### config.mk
export PLATFORM = ihp-sg13g2
export DESIGN_NAME = vga_timing_rx
export DESIGN_NICKNAME = d
export VERILOG_FILES = /design/src/rtl/vga_pkg.sv /design/src/rtl/vga_crc16.sv /design/src/rtl/vga_timing_rx.sv
export SDC_FILE = /design/constraint.sdc
export NUM_CORES = 1
export LEC_CHECK = 0
export ABC_AREA = 1
export BUFFER_PORTS_ARGS = -buffer_cell sg13g2_buf_2
export CAP_MARGIN = 20
export CORE_ASPECT_RATIO = 0.6
export CORE_MARGIN = 30
export CORE_UTILIZATION = 35
export CTS_CLUSTER_SIZE = 5
export DETAILED_ROUTE_END_ITERATION = 8
export GPL_TIMING_DRIVEN = 0
export PLACE_DENSITY = 0.6
export SLEW_MARGIN = 20
export SYNTH_ARGS = -nofsm -noshare
export SYNTH_HDL_FRONTEND = slang
export SYNTH_SLANG_ARGS = --single-unit
### constraint.sdc
create_clock -name clk -period 1.64 [get_ports clk]
set_input_delay 0.328 -clock clk [delete_from_list [all_inputs] [get_ports clk]]
set_output_delay 0.328 -clock clk [all_outputs]
set_load 0.02 [all_outputs]
### src/rtl/vga_pkg.sv
// Shared definitions for the VGA timing receiver.
// Holds the default active-area size, the standard 640x480@60 porch/sync
// constants, the counter saturation limit, CRC constants and the lock-FSM
// state encoding. No ports.
package vga_pkg;

  localparam int H_ACTIVE_DEF = 640;
  localparam int V_ACTIVE_DEF = 480;

  // 640x480 reference timing, in pixel clocks / lines
  localparam int H_FRONT = 16;
  localparam int H_SYNC  = 96;
  localparam int H_BACK  = 48;
  localparam int H_TOTAL = 800;
  localparam int V_FRONT = 10;
  localparam int V_SYNC  = 2;
  localparam int V_BACK  = 33;
  localparam int V_TOTAL = 525;

  localparam logic [10:0] CNT_MAX = 11'd2047;

  localparam logic [15:0] CRC_POLY = 16'h1021;
  localparam logic [15:0] CRC_SEED = 16'hFFFF;

  typedef enum logic [1:0] {
    ST_SEARCH = 2'd0,
    ST_ACQ    = 2'd1,
    ST_LOCK   = 2'd2
  } rx_state_t;

endpackage

### src/rtl/vga_crc16.sv
// CRC-16-CCITT accumulator (poly 0x1021, seed 0xFFFF), 16 data bits per
// enabled cycle, MSB first.
// Ports:
//   clk, rst_n : clock, asynchronous active-low reset (register -> seed)
//   clr        : reseed; if en is also high the word is folded into the seed
//   en         : absorb data this cycle
//   data[15:0] : word to absorb
//   crc[15:0]  : current accumulator value
module vga_crc16
  import vga_pkg::*;
(
  input  logic        clk,
  input  logic        rst_n,
  input  logic        clr,
  input  logic        en,
  input  logic [15:0] data,
  output logic [15:0] crc
);

  function automatic logic [15:0] crc_step(input logic [15:0] c, input logic [15:0] d);
    logic [15:0] r;
    logic        fb;
    r = c;
    for (int i = 15; i >= 0; i--) begin
      fb = r[15] ^ d[i];
      r  = {r[14:0], 1'b0} ^ (fb ? CRC_POLY : 16'h0000);
    end
    return r;
  endfunction

  always_ff @(posedge clk or negedge rst_n) begin
    if (!rst_n) begin
      crc <= CRC_SEED;
    end else if (clr) begin
      crc <= en ? crc_step(CRC_SEED, data) : CRC_SEED;
    end else if (en) begin
      crc <= crc_step(crc, data);
    end
  end

endmodule

### src/rtl/vga_timing_rx.sv
// VGA timing receiver: recovers active-area pixel coordinates from
// hsync/vsync/de, measures line length and active line count, and runs a
// SEARCH/ACQ/LOCK qualifier that declares lock after LOCK_FRAMES
// consecutive good frames.
// Optional build macro VGA_TIMING_RX_CRC_EN adds a per-frame CRC-16 over
// the active pixels (frame_crc / crc_valid).
// Ports:
//   clk, rst_n          : pixel clock, asynchronous active-low reset
//   hsync, vsync, de    : input timing (active level SYNC_ACT for syncs)
//   rgb_in[11:0]        : {r,g,b} pixel, qualified by de
//   px_x, px_y [10:0]   : active-area coordinates of px_rgb
//   px_valid            : px_x/px_y/px_rgb valid
//   px_rgb[11:0]        : pixel aligned with px_x/px_y
//   frame_start         : one-cycle pulse per vsync active edge
//   line_len[10:0]      : last measured de-high run length
//   frame_lines[10:0]   : last measured active-line count
//   locked              : lock FSM is in LOCK
//   err                 : sticky timing-error flag
//   frame_crc[15:0], crc_valid : (CRC build only) per-frame CRC and strobe
// All outputs appear two clocks after the input sample that caused them.
module vga_timing_rx
  import vga_pkg::*;
#(
  parameter int   H_ACTIVE    = H_ACTIVE_DEF,
  parameter int   V_ACTIVE    = V_ACTIVE_DEF,
  parameter logic SYNC_ACT    = 1'b0,
  parameter int   LOCK_FRAMES = 2
) (
  input  logic        clk,
  input  logic        rst_n,
  input  logic        hsync,
  input  logic        vsync,
  input  logic        de,
  input  logic [11:0] rgb_in,
  output logic [10:0] px_x,
  output logic [10:0] px_y,
  output logic        px_valid,
  output logic [11:0] px_rgb,
  output logic        frame_start,
  output logic [10:0] line_len,
  output logic [10:0] frame_lines,
  output logic        locked,
  output logic        err
`ifdef VGA_TIMING_RX_CRC_EN
  ,
  output logic [15:0] frame_crc,
  output logic        crc_valid
`endif
);

  localparam logic [10:0] H_EXP  = 11'(H_ACTIVE);
  localparam logic [10:0] V_EXP  = 11'(V_ACTIVE);
  localparam logic [3:0]  LOCK_N = 4'(LOCK_FRAMES);

  function automatic logic [10:0] sat_inc(input logic [10:0] v);
    return (v == CNT_MAX) ? v : v + 11'd1;
  endfunction

  logic        hs_p1, vs_p1, vld_p1;
  logic [11:0] rgb_p1;

  logic        vs_p2, vld_p2, fs_p2;
  logic [11:0] rgb_p2;
  logic [10:0] x_p2, y_p2;

  logic [10:0] h_cnt, lines_cnt, line_len_q, frame_lines_q;
  logic        line_seen, frame_bad, err_q;
  logic [3:0]  good_cnt;
  rx_state_t   state;

  logic        vs_edge, de_rise, de_fall, bad_line, frame_good;
  logic        sync_err, lock_loss, seen_next;
  logic [10:0] y_next;

  always_comb begin
    vs_edge    = (vs_p1 == SYNC_ACT) && (vs_p2 != SYNC_ACT);
    de_rise    = vld_p1 && !vld_p2;
    de_fall    = !vld_p1 && vld_p2;
    bad_line   = de_fall && (h_cnt != H_EXP);
    // A line ending on the same cycle as the vsync edge still belongs to
    // the closing frame, hence the bad_line term.
    frame_good = !frame_bad && !bad_line && (lines_cnt == V_EXP);
    sync_err   = vld_p1 && (hs_p1 == SYNC_ACT);
    lock_loss  = (state == ST_LOCK) && (bad_line || (vs_edge && !frame_good));

    // line_seen marks that the frame's first line has started; until then
    // a de rise keeps px_y at 0 instead of incrementing. A de rise on the
    // vsync edge itself opens line 0 of the new frame.
    y_next    = y_p2;
    seen_next = line_seen;
    if (vs_edge) begin
      y_next    = 11'd0;
      seen_next = 1'b0;
    end
    if (de_rise) begin
      y_next    = (vs_edge || !line_seen) ? 11'd0 : sat_inc(y_p2);
      seen_next = 1'b1;
    end
  end

  // Stage 1: input registers
  always_ff @(posedge clk or negedge rst_n) begin
    if (!rst_n) begin
      hs_p1  <= 1'b0;
      vs_p1  <= 1'b0;
      vld_p1 <= 1'b0;
      rgb_p1 <= '0;
    end else begin
      hs_p1  <= hsync;
      vs_p1  <= vsync;
      vld_p1 <= de;
      rgb_p1 <= rgb_in;
    end
  end

  // Stage 2: edge reference, coordinate counters, measurement and lock FSM
  always_ff @(posedge clk or negedge rst_n) begin
    if (!rst_n) begin
      vs_p2         <= 1'b0;
      vld_p2        <= 1'b0;
      fs_p2         <= 1'b0;
      rgb_p2        <= '0;
      x_p2          <= '0;
      y_p2          <= '0;
      h_cnt         <= '0;
      lines_cnt     <= '0;
      line_len_q    <= '0;
      frame_lines_q <= '0;
      line_seen     <= 1'b0;
      frame_bad     <= 1'b0;
      err_q         <= 1'b0;
      good_cnt      <= '0;
      state         <= ST_SEARCH;
    end else begin
      vs_p2     <= vs_p1;
      vld_p2    <= vld_p1;
      fs_p2     <= vs_edge;
      rgb_p2    <= rgb_p1;
      y_p2      <= y_next;
      line_seen <= seen_next;

      if (vld_p1) begin
        if (de_rise) begin
          x_p2  <= 11'd0;
          h_cnt <= 11'd1;
        end else begin
          x_p2  <= sat_inc(x_p2);
          h_cnt <= sat_inc(h_cnt);
        end
      end

      if (de_fall) begin
        line_len_q <= h_cnt;
      end

      if (vs_edge) begin
        frame_lines_q <= lines_cnt;
        lines_cnt     <= de_rise ? 11'd1 : 11'd0;
        frame_bad     <= 1'b0;
      end else begin
        if (de_rise) begin
          lines_cnt <= sat_inc(lines_cnt);
        end
        if (bad_line) begin
          frame_bad <= 1'b1;
        end
      end

      if (lock_loss || sync_err) begin
        err_q <= 1'b1;
      end

      case (state)
        ST_SEARCH: begin
          if (vs_edge) begin
            state    <= ST_ACQ;
            good_cnt <= '0;
          end
        end
        ST_ACQ: begin
          if (vs_edge) begin
            if (frame_good) begin
              good_cnt <= good_cnt + 4'd1;
              if ((good_cnt + 4'd1) == LOCK_N) begin
                state <= ST_LOCK;
              end
            end else begin
              good_cnt <= '0;
            end
          end
        end
        ST_LOCK: begin
          if (lock_loss) begin
            state    <= ST_SEARCH;
            good_cnt <= '0;
          end
        end
        default: begin
          state    <= ST_SEARCH;
          good_cnt <= '0;
        end
      endcase
    end
  end

  // Stage 3: registered outputs
  always_ff @(posedge clk or negedge rst_n) begin
    if (!rst_n) begin
      px_x        <= '0;
      px_y        <= '0;
      px_valid    <= 1'b0;
      px_rgb      <= '0;
      frame_start <= 1'b0;
      line_len    <= '0;
      frame_lines <= '0;
      locked      <= 1'b0;
      err         <= 1'b0;
    end else begin
      px_x        <= x_p2;
      px_y        <= y_p2;
      px_valid    <= vld_p2;
      px_rgb      <= rgb_p2;
      frame_start <= fs_p2;
      line_len    <= line_len_q;
      frame_lines <= frame_lines_q;
      locked      <= (state == ST_LOCK);
      err         <= err_q;
    end
  end

`ifdef VGA_TIMING_RX_CRC_EN
  logic [15:0] crc_cur, crc_p2;
  logic        crc_vld_p2;

  // The word on the vsync-edge cycle is the first of the new frame, so the
  // closing value is taken from the accumulator before that cycle's update.
  vga_crc16 u_crc (
    .clk   (clk),
    .rst_n (rst_n),
    .clr   (vs_edge),
    .en    (vld_p1),
    .data  ({4'h0, rgb_p1}),
    .crc   (crc_cur)
  );

  // Stage 2: capture closing CRC
  always_ff @(posedge clk or negedge rst_n) begin
    if (!rst_n) begin
      crc_p2     <= '0;
      crc_vld_p2 <= 1'b0;
    end else begin
      crc_vld_p2 <= vs_edge;
      if (vs_edge) begin
        crc_p2 <= crc_cur;
      end
    end
  end

  // Stage 3: registered CRC outputs
  always_ff @(posedge clk or negedge rst_n) begin
    if (!rst_n) begin
      frame_crc <= '0;
      crc_valid <= 1'b0;
    end else begin
      frame_crc <= crc_p2;
      crc_valid <= crc_vld_p2;
    end
  end
`endif

endmodule

[Yosys cells after proc, flatten, opt, wreduce, memory -nomap -nowiden]
Cells that the tools add are included.
Widths: inputs -> output; s select.
Storage, ports and cells
  input bits: 17
  register bits: 165
  word-level logic and storage cells: 107
  output and inout port bits: 60
Cells by class
  equality and inequality tests: 18
  bitwise operators: 2
  reductions and logical operators: 27
  muxes and demuxes: 27
  $add $sub $neg: 5
Operator list (count)
  $mux 11: 11
  $add 11x1->11 const B: 4
  $eq 11x11->1 const B: 4
  $mux 4: 4
  $ne 2x2->1 const B: 8
  $pmux 4 s3: 1
  $eq 11x9->1 const B: 1
  $ne 11x10->1 const B: 1
  $mux 2: 5
  $logic_and 1x1->1: 9
  $reduce_and 2->1: 4
  $logic_not 1->1: 6
  $pmux 2 s3: 1
  $mux 1: 5
  $reduce_and 5->1: 1
  $add 4x1->4 const B: 1
  $eq 4x2->1 const B: 1
  $reduce_bool 2->1: 2
  $logic_or 1x1->1: 3
  $ne 3x3->1 const B: 1
  $reduce_and 3->1: 1
  $eq 2x1->1 const B: 1
  $eq 2x2->1 const B: 1
  $logic_not 2->1: 1
  $not 1->1: 2

[Longest topological paths before layout]
Gate-level depths: netlist of the first run.
  word-level depth: 12
  gate-level depth with buffers: 11
  depth with buffers taken out: 11

[Least setup slack after synthesis of the first run]
Ideal clock, no wire load.
  kind: register to register
  from: register y_p2[0]
  to: register y_p2[3]
  clock period less this slack: 1.128 ns
  slack: 0.512 ns
  library setup time: 0.119 ns
  path buffers: 0
  stages on the path, launching flop included: 9
  required time: 1.521 ns
  arrival: 1.009 ns
  path through: dfrbpq_1 nand2_2 nor3_2 nand4_1 nor3_2 nand3_1 nand2_2 nand2_1 nand2_1
On the way
  word-level cells in the longest chain between the ends: 4
  elaborated cells on any way between the ends: 7
  those cells by class: add/sub: 1; eq/ne: 2; mux: 3; reduce/logical: 1
Ends and longest elaborated chain
  start, declared: line vga_timing_rx.sv:64  | logic [10:0] x_p2, y_p2;
  start signal, assigned: line vga_timing_rx.sv:139  | y_p2 <= y_next;
  $add 11x1->11: line vga_timing_rx.sv:56  | return (v == CNT_MAX) ? v : v + 11'd1;
  $mux 11: line vga_timing_rx.sv:56
  $mux 11: line vga_timing_rx.sv:96  | y_next = (vs_edge || !line_seen) ? 11'd0 : sat_inc(y_p2);
  $mux 11: line vga_timing_rx.sv:95  | if (de_rise) begin
Several ways; a longest one is shown, not always the timed one. The select of a mux whose other input is x is not followed.
A chain may end at the register's enable or synchronous reset.

[Worst setup path in the final report of the first run]
  from: register x_p2[0]
  to: register x_p2[2]
On the way
  word-level cells in the longest chain between the ends: 3
  elaborated cells on any way between the ends: 6
  those cells by class: add/sub: 1; eq/ne: 2; mux: 2; reduce/logical: 1
Ends and longest elaborated chain
  start, declared: line vga_timing_rx.sv:64
  start signal, assigned: line vga_timing_rx.sv:147  | x_p2 <= sat_inc(x_p2);
  $add 11x1->11 or $eq 11x11->1 (tied branches): line vga_timing_rx.sv:56
  $mux 11 or $ne 2x2->1 (tied branches)
  $mux 11 or $reduce_and 2->1 (tied branches)
Several ways; a longest one is shown, not always the timed one. The select of a mux whose other input is x is not followed.

==> results of run 1 <==
where the power goes:
part	internal (µW)	total [µW]	switching, µW
Combinational	165	457	292
Clock	2900	4180	1280
Sequential	5740	5820	83.8
path summary, 6_finish.rpt:
path	cells past startpoint	startpoint	endpoint	slack [ns]
setup reg to reg	11	x_p2[0]	x_p2[2]	0.15
hold / removal	1	rgb_in[6]	rgb_p1[6]	0.05
max in group asynchronous	5	rst_n	px_valid	0.51
setup / recovery	11	x_p2[0]	x_p2[2]	0.15
hold reg to reg	0	rgb_p1[4]	rgb_p2[4]	0.19
min in group asynchronous	2	rst_n	x_p2[9]	0.35
routing by layer:
metal,GRT usage [%],up-vias,share of wire (%)
Metal1,-,2292,-
Metal2,11.6,1929,57
Metal3,6.84,39,42
Metal4,0.0298,0,0.96
Metal5,0,-,0
kinds of logic (layout without fill, tap and decap cells):
kind of cell	Yosys count	count (layout)
and+or+nand+nor	267	267
DFF	165	165
buffers and inverters	65	245
AOI/OAI and AO/OA	50	50
muxes	7	7
xor gates and xnor gates	3	3
what timing repair did:
action | in CTS | in global routing
hold buffers | 0 | 3
cloned | 0 | 0
pin swaps | 0 | 4
endpoints found under the hold margin | 0 | 3
gates resized for setup | 2 | 4
endpoints found under the setup margin | 4 | 24
setup buffers | 0 | 6
synthesized netlist by cell type, types with 4 or more instances:
| library cell | n |
|---|---|
| a21oi_1 | 30 |
| buf_1 | 7 |
| dfrbpq_1 | 165 |
| inv_1 | 58 |
| mux2_1 | 7 |
| nand2_1 | 121 |
| nand2_2 | 12 |
| nand2b_1 | 10 |
| nand3_1 | 28 |
| nand4_1 | 7 |
| nor2_1 | 53 |
| nor3_1 | 24 |
| nor3_2 | 4 |
| o21ai_1 | 17 |
state kept, by name (all words and copies together), names as in the netlist, 2 cells and up:
signal,flops
px_y,11
h_cnt,11
rgb_p2,12
line_len,11
line_len_q,11
frame_lines,11
px_rgb,12
y_p2,11
lines_cnt,11
good_cnt,4
state,2
frame_lines_q,11
px_x,11
rgb_p1,12
x_p2,11
layout make-up:
type	instances	area, µm²
fillers	1829	17600
flip-flops and latches	165	8080
multi-input cells	327	2840
clock buffers	49	1500
repair buffers	126	1090
inverters	58	318
plain buffers	7	50.8
clock inverters	5	27.2
worst reg2reg max path, stage by stage (launching register included):
cell      delay (ns)
dfrbpq_1        0.20
nand2_1         0.10
nor2_1          0.15
nand2_2         0.10
nor2_2          0.13
nand2b_1        0.11
nand2b_1        0.11
nand2_2         0.05
buf_1           0.16
inv_1           0.12
a21oi_1         0.09
a21oi_1         0.05
through the flow:
step | total power, µW | setup slack, ns
after floorplan | 6070 | 0.512
after global placement | 6300 | -0.893
after detailed placement | 6320 | -0.0937
after CTS | 10500 | 0.0353
after global routing | 10800 | -0.00596
final | 10500 | 0.153
==> results.yml, run 1 <==
worst_setup_path:
  crit_path_start_kind: "flop"
  critPathMaxStageDelay_ns: 0.20
  arrival_ns: 1.73
  cp_data_required_time_ns: 1.88
  crit_type: "flop to flop"
  crit_chain: "nand2_1, nor2_1, nand2_2, nor2_2, nand2b_1, nand2b_1, nand2_2, buf_1, inv_1, a21oi_1, a21oi_1"
  crit_slowest_cell: "dfrbpq_1"
  cp_top_family: "simple AND/OR/NAND/NOR gates"
  worst-path-max-fanout: 8
  end_kind: "flop"
  crit_buf_inv: 2
timing:
  finalMaxSlewViolations: 0
  hold_ws_ns: 0.0504
  fin_setup_tns_ns: 0
  post-route-min-period_ns: 1.49
  hold_viol: 0
  slew_headroom_pct: 90.4
  fanout_violations: 1
  fmax_mhz: 673
  timing.final.crit_share_pct: 90.7
  worst_clock_skew_ns: 0.0175
  tightestPinTransition_ns: 0.242
  setup_viol: 0
layout:
  num_antenna_cells: 0
  nets: 751
  mostFrequentLayoutCells: "dfrbpq_1 (165), nand2_1 (120), buf_2 (80), inv_1 (62), nor2_1 (52)"
  layout-drive-gt1-share_pct: 20.9
  fin_util_pct: 44.2
  stdcell_count: 737
  stdcell_area_mm2: 0.0139
  area_growth_syn_to_layout_pct: 23.4
  final_common_cell: "dfrbpq_1"
detailed_routing:
  routedWlPerCell_um: 26.4
  antenna_left: 0
  firstDrtPassIters: 4
  drtIter0Drc: 133
  vias_per_cell: 5.78
  routed_wl_um: 19500
  drc_errors: 0
  wl_metal3_um: 8120
  vias: 4260
  wl_metal2_um: 11200
  dr_wl_metal4_um: 186
global_route:
  first_global_vias: 4438
  grt.total_usage_pct: 4.49
  grt_overflow_total: 0
  antenna_found_initial: 0
  grt_pass1_wl_um: 30500
  grt_max_degree: 17
floorplan:
  core.rowCount: 36
  initial_utilization_pct: 35.8
  die-area_mm2: 0.0581
  n_tap_cell: 0
  die_h_um: 199
  ioPinCount: 77
  core_mm2: 0.0315
  die_x_um: 292
clock_tree:
  insertion_delay_ns: 0.37
  numCtsBuffers: 49
  cts.sinks: 165
  clkTransAtPathRegs_ns: 0.02
  cts_root_buffer: "buf_8"
  cts_tree: "done"
  clk_path_buf_depth: 3
  htreeDepth: 5
run_status:
  status: "complete, but fails checks"
  violations: "fanout limit"
synthesis:
  synth_compound_area_share_pct: 4.13
  yosys-top-cells-area: "dfrbpq_1 (72%), nand2_1 (7.8%), nor2_1 (3.4%)"
  yosysTopAreaCellShare_pct: 71.7
  synth_xor_area_share_pct: 0.386
  ys_warn_count: 1
  synth_area_per_cell_um2: 20.2
  ys_ff_latch: 165
  synth-main-ff-cell: "dfrbpq_1"
  netlist_area_mm2: 0.0113
  synthCells: 557
  synth_comb_area_leader: "simple AND/OR/NAND/NOR gates"
  yosysUniqueCellTypes: 23
  ys_seq_area_share_pct: 71.7
  yosysTopAreaCell: "dfrbpq_1"
  synthSimpleGateAreaFrac_pct: 19.4
  syn_nets: 574
  synthMuxAreaShare_pct: 1.13
power_and_ir_drop:
  p_leak_uw: 1.19
  power-per-cell-area_mw_per_mm2: 752
  peakVddDrop_mv: 16.6
place:
  gp_congestion: 0.504
  placed_area_mm2: 0.0123
  dp_hpwl_um: 14500
  portBuffers: 76
  dpl.cell_count: 674
hold_path:
  hold_class: "primary input to flop"
run:
  drv_cap: 0
Note: power is estimated with default switching activity, not from simulation.
==> run 2: changes to the inputs <==
--- a/config.mk
+++ b/config.mk
@@ -9,7 +9,6 @@
 export BUFFER_PORTS_ARGS = -buffer_cell sg13g2_buf_2
 export CAP_MARGIN = 20
 export CORE_ASPECT_RATIO = 0.6
-export CORE_MARGIN = 30
 export CORE_UTILIZATION = 35
 export CTS_CLUSTER_SIZE = 5
 export DETAILED_ROUTE_END_ITERATION = 8
==> results.yml, run 2 (synthesis gave the netlist of run 1 again) <==
worst_setup_path:
  cp_data_required_time_ns: 1.89
  timing.critical_path.mode_cell: "buf_1"
  crit_slowest_cell: "dfrbpq_1"
  crit_buf_inv: 5
  crit_type: "flop to flop"
  arrival_ns: 1.75
  worst-path-max-fanout: 8
  end_kind: "flop"
  critPathMaxStageDelay_ns: 0.25
  crit_path_start_kind: "flop"
  r2r_slack_ns: 0.14
  crit_chain: "inv_2, nor2_2, buf_1, buf_1, buf_1, buf_2, nand3_1, nand2_1, nor2_1"
  cp_top_family: "buffers and inverters"
layout:
  multi_input_area_mm2: 0.00284
  fillCellCount: 1813
  num_antenna_cells: 0
  final_common_cell: "dfrbpq_1"
  register_area_mm2: 0.00808
  fin_util_pct: 44.1
  nets: 750
  mostFrequentLayoutCells: "dfrbpq_1 (165), nand2_1 (120), buf_2 (80), inv_1 (62)"
  layout-drive-gt1-share_pct: 20.8
  stdcell_count: 736
  largestRegisters: "px_rgb x12, rgb_p1 x12, rgb_p2 x12"
  area_growth_syn_to_layout_pct: 23.0
clock_tree:
  insertion_delay_ns: 0.37
  cts_tree: "done"
  clk_path_buf_depth: 3
  cts_hold_buf: 0
  clkTransAtPathRegs_ns: 0.03
  htreeDepth: 5
  numCtsBuffers: 49
  cts_root_buffer: "buf_8"
  cts.sinks: 165
floorplan:
  core.rowCount: 36
  core_mm2: 0.0315
  initial_utilization_pct: 35.8
  n_tap_cell: 0
  die-area_mm2: 0.0464
  die_x_um: 267
  ioPinCount: 77
  die_h_um: 174
global_route:
  grt_max_degree: 17
  grt_overflow_total: 0
  antenna_found_initial: 0
  first_global_vias: 4613
  grt.total_usage_pct: 5.52
  grt_pass1_wl_um: 30400
power_and_ir_drop:
  power-per-cell-area_mw_per_mm2: 752
  p_total_uw: 10400
  p_leak_uw: 1.20
  peakVddDrop_mv: 5.86
run:
  drv_cap: 0
timing:
  slew_headroom_pct: 90.4
  fmax_mhz: 668
  tightestPinTransition_ns: 0.240
  post-route-min-period_ns: 1.50
  setup_viol: 0
  rsz0062_at_grt: "no"
  fanout_violations: 1
  hold_viol: 0
  worst_clock_skew_ns: 0.00538
  timing.final.crit_share_pct: 91.3
  layout_setup_ws_ns: 0.143
  finalMaxSlewViolations: 0
place:
  portBuffers: 76
  pre_cts_slack_ns: -0.0821
  gp_congestion: 0.456
  dp_hpwl_um: 13600
  dpl.cell_count: 677
detailed_routing:
  antenna_left: 0
  routedWlPerCell_um: 25.1
  firstDrtPassIters: 4
  drtIter0Drc: 247
  routed_wl_um: 18500
  vias_per_cell: 5.80
  drc_errors: 0
  vias: 4267
run_status:
  status: "complete, but fails checks"
  violations: "fanout limit"
hold_path:
  hold_class: "primary input to flop"
-- run 2: changes by cell type in the layout (fill, tap and decap cells not counted) --
| cell | change |
|---|---|
| buf_1 | +3 |
| buf_4 | -1 |
| dlygate4sd3_1 | -3 |
-- run 2: area by class of cell --
type,count,share of cell area [%]
clock buffers,49,10.8
multi-input cells,327,20.4
repair buffers,125,7.59
flip-flops and latches,165,58.3
inverters,58,2.29
clock inverters,5,0.196
plain buffers,7,0.366
-- run 2: final timing paths --
path                       startpoint                to  cells past startpoint
min in group asynchronous       rst_n           x_p2[9]                      3
max in group asynchronous       rst_n  frame_lines_q[3]                      5
min                        rgb_in[10]        rgb_p1[10]                      1
max reg2reg                    vld_p1      lines_cnt[7]                      9
max                            vld_p1      lines_cnt[7]                      9
min reg2reg                 rgb_p2[4]         px_rgb[4]                      0
-- run 2: where the power goes --
| group | internal [µW] | switching (µW) |
|---|---|---|
| Combinational | 160 | 290 |
| Sequential | 5740 | 81.8 |
| Clock | 2900 | 1270 |
-- run 2: layer usage --
metal | routed length, µm | track usage (%) | part of all wire, %
Metal2 | 10400 | 14.0 | 56
Metal3 | 7870 | 8.68 | 43
Metal4 | 201 | 0 | 1.1
Metal5 | 0 | 0 | 0
-- run 2: metrics by stage --
stage               hold slack, ns  cell area [µm²]  TNS, ns
floorplan                    0.184            11300        0
global placement             0.184            12000  -141.70
detailed placement           0.184            12300   -0.273
CTS                         0.0219            13800        0
global route               0.00960            13900        0
finish                      0.0475            13900        0
-- run 2: worst reg2reg max path: stages (launching register included) --
cell,delay (ns)
dfrbpq_1,0.25
inv_2,0.12
nor2_2,0.12
buf_1,0.13
buf_1,0.19
buf_1,0.18
buf_2,0.18
nand3_1,0.10
nand2_1,0.06
nor2_1,0.04
-- run 2: what timing repair did --
| action | CTS | global route |
|---|---|---|
| setup buffers | 0 | 5 |
| gates resized for setup | 2 | 4 |
| setup endpoints to repair | 4 | 28 |
| pin swaps | 0 | 4 |
==> run 3: changes to the inputs <==
--- a/config.mk
+++ b/config.mk
@@ -6,7 +6,7 @@
 export NUM_CORES = 1
 export LEC_CHECK = 0
 export ABC_AREA = 1
-export BUFFER_PORTS_ARGS = -buffer_cell sg13g2_buf_2
+export BUFFER_PORTS_ARGS = -buffer_cell sg13g2_buf_4
 export CAP_MARGIN = 20
 export CORE_ASPECT_RATIO = 0.6
 export CORE_UTILIZATION = 35
@@ -17,4 +17,5 @@
 export SLEW_MARGIN = 20
 export SYNTH_ARGS = -nofsm -noshare
 export SYNTH_HDL_FRONTEND = slang
+export SYNTH_HIERARCHICAL = 1
 export SYNTH_SLANG_ARGS = --single-unit
==> results.yml, run 3 <==
run_status:
  status: "complete, but fails checks"
  violations: "fanout limit"
clock_tree:
  htreeDepth: 5
  cts_hold_buf: 0
  cts.sinks: 165
  clkTransAtPathRegs_ns: 0.03
  clk_path_buf_depth: 3
  cts_root_buffer: "buf_8"
  numCtsBuffers: 49
  cts_tree: "done"
  insertion_delay_ns: 0.37
floorplan:
  die-area_mm2: 0.0464
  ioPinCount: 77
  core_mm2: 0.0315
  n_tap_cell: 0
  core.rowCount: 36
  initial_utilization_pct: 35.8
  die_x_um: 267
  die_h_um: 174
worst_setup_path:
  cp_data_required_time_ns: 1.89
  crit_path_start_kind: "flop"
  worst-path-max-fanout: 8
  end_kind: "flop"
  r2r_end: "lines_cnt[2]"
  arrival_ns: 1.72
  crit_type: "flop to flop"
  reg2reg_depth: 9
  r2r_start: "vld_p1"
  setup.worst_path.start: "vld_p1"
  r2r_slack_ns: 0.17
  worstSetupEndpoint: "lines_cnt[2]"
layout:
  final_common_cell: "dfrbpq_1"
  nets: 746
  mostFrequentLayoutCells: "dfrbpq_1 (165), nand2_1 (121), buf_4 (76), inv_1 (62), nor2_1 (52)"
  area_growth_syn_to_layout_pct: 26.4
  largestRegisters: "px_rgb x12, rgb_p1 x12, rgb_p2 x12"
  stdcell_count: 732
  layout-drive-gt1-share_pct: 20.6
  fillCellCount: 1782
  num_antenna_cells: 0
synthesis:
  synth-main-ff-cell: "dfrbpq_1"
  ys_warn_count: 3
  yosys-top-cells-area: "dfrbpq_1 (72%), nand2_1 (7.8%), nor2_1 (3.4%)"
  ys_ff_latch: 165
  yosysTopAreaCellShare_pct: 71.7
  synthCells: 557
  yosysUniqueCellTypes: 23
  synth_most_common_cell: "dfrbpq_1"
  netlist_area_mm2: 0.0113
  yosys-top-cells-count: "dfrbpq_1 (165), nand2_1 (121), inv_1 (58)"
  synth_area_per_cell_um2: 20.2
  ys_seq_area_share_pct: 71.7
  yosysTopAreaCell: "dfrbpq_1"
  syn_nets: 574
timing:
  timing.final.crit_share_pct: 89.4
  fanout_violations: 1
  post-route-min-period_ns: 1.47
  setup_viol: 0
  slew_headroom_pct: 89.4
  finalMaxSlewViolations: 0
  fmax_mhz: 682
  layout_setup_ws_ns: 0.173
  tightestPinTransition_ns: 0.266
  rsz0062_at_grt: "no"
  hold_viol: 0
  worst_clock_skew_ns: 0.00759
detailed_routing:
  routedWlPerCell_um: 24.9
  drc_errors: 0
  drtIter0Drc: 211
  vias_per_cell: 5.81
  routed_wl_um: 18200
  antenna_left: 0
  firstDrtPassIters: 4
  vias: 4253
global_route:
  grt_max_degree: 17
  grt_overflow_total: 0
  grt.total_usage_pct: 5.43
  antenna_found_initial: 0
  grt_pass1_wl_um: 30000
  first_global_vias: 4502
place:
  gp_congestion: 0.456
  pre_cts_slack_ns: -0.164
  portBuffers: 76
  dp_hpwl_um: 13300
  dpl.cell_count: 675
power_and_ir_drop:
  power-per-cell-area_mw_per_mm2: 737
  p_leak_uw: 1.19
  peakVddDrop_mv: 13.1
run:
  drv_cap: 0
hold_path:
  hold_class: "primary input to flop"
[run 3: cell types whose count changed in the layout (fill, tap and decap cells not counted)]
| cell | previous run | this run |
|---|---|---|
| buf_2 | 80 | 3 |
| buf_4 | 0 | 76 |
| buf_1 | 52 | 49 |
| nand2_1 | 120 | 121 |
| nand2_2 | 13 | 12 |
[run 3: power by group]
| part | switching, µW | internal [µW] |
|---|---|---|
| Sequential | 84.1 | 5740 |
| Combinational | 287 | 210 |
| Clock | 1280 | 2900 |
| Total | 1650 | 8850 |
[run 3: how the worst min path moves through the flow]
| stage | slack (ns) | start | endpoint | cells past startpoint |
|---|---|---|---|---|
| global route | 0.002 | rgb_in[8] | rgb_p1[8] | 1 |
| CTS | 0.02 | rgb_in[11] | rgb_p1[11] | 1 |
| floorplan | 0.18 | fs_p2 | frame_start | 0 |
| finish | 0.05 | rgb_in[8] | rgb_p1[8] | 1 |
| global placement | 0.18 | rgb_p2[11] | px_rgb[11] | 0 |
| detailed placement | 0.18 | rgb_p1[1] | rgb_p2[1] | 0 |
[run 3: repair_timing]
| action | 4_1_cts | 5_1_grt |
|---|---|---|
| setup buffers | 0 | 3 |
| resized for setup | 1 | 3 |
| pin swaps | 0 | 2 |
| gates cloned | 0 | 0 |
| endpoints found under the setup margin | 4 | 18 |
[run 3: critical path, cell delays in order (launching register included)]
cell and delay (ns):
dfrbpq_1 0.26, inv_2 0.12, nor2_2 0.12, buf_1 0.13
buf_1 0.18, buf_1 0.16, buf_2 0.17, nand3_1 0.11
nand2_1 0.05, nor2_1 0.04
[run 3: kinds of logic after synthesis]
family / share of synthesized area [%]
compound gates: 4.13
xor+xnor: 0.386
buf+inv: 3.25
flops: 71.7
mux: 1.13
simple gates: 19.4
[run 3: routing by layer]
layer / GRT usage (%) / share of wire [%] / wire length (µm) / vias to the layer above
Metal4: 0 / 1.4 / 246 / 2
Metal3: 8.53 / 43 / 7880 / 57
Metal1: - / - / - / 2282
Metal2: 13.8 / 55 / 10000 / 1912
Metal5: 0 / 0.12 / 21 / -
[run 3: area by class of cell]
cell class,instances,area [µm²],area share [%]
Sequential cell,165,8080,56.7
Timing Repair Buffer,121,1440,10.1
Clock inverter,5,27.2,0.191
Buffer,7,50.8,0.357
Multi-Input combinational cell,327,2830,19.9
Clock buffer,49,1500,10.6
Inverter,58,318,2.23
[run 3: metrics by stage]
stage	hold slack, ns	utilization, %	TNS [ns]	cell area, µm²	total power (µW)
finish	0.0477	45.3	0	14300	10500
global route	0.00221	45.3	0	14300	10800
CTS	0.0206	45.2	0	14200	10600
detailed placement	0.184	40.3	-2.09	12700	6370
global placement	0.184	39.3	-0.108	12400	6340
floorplan	0.184	-	0	11300	6070
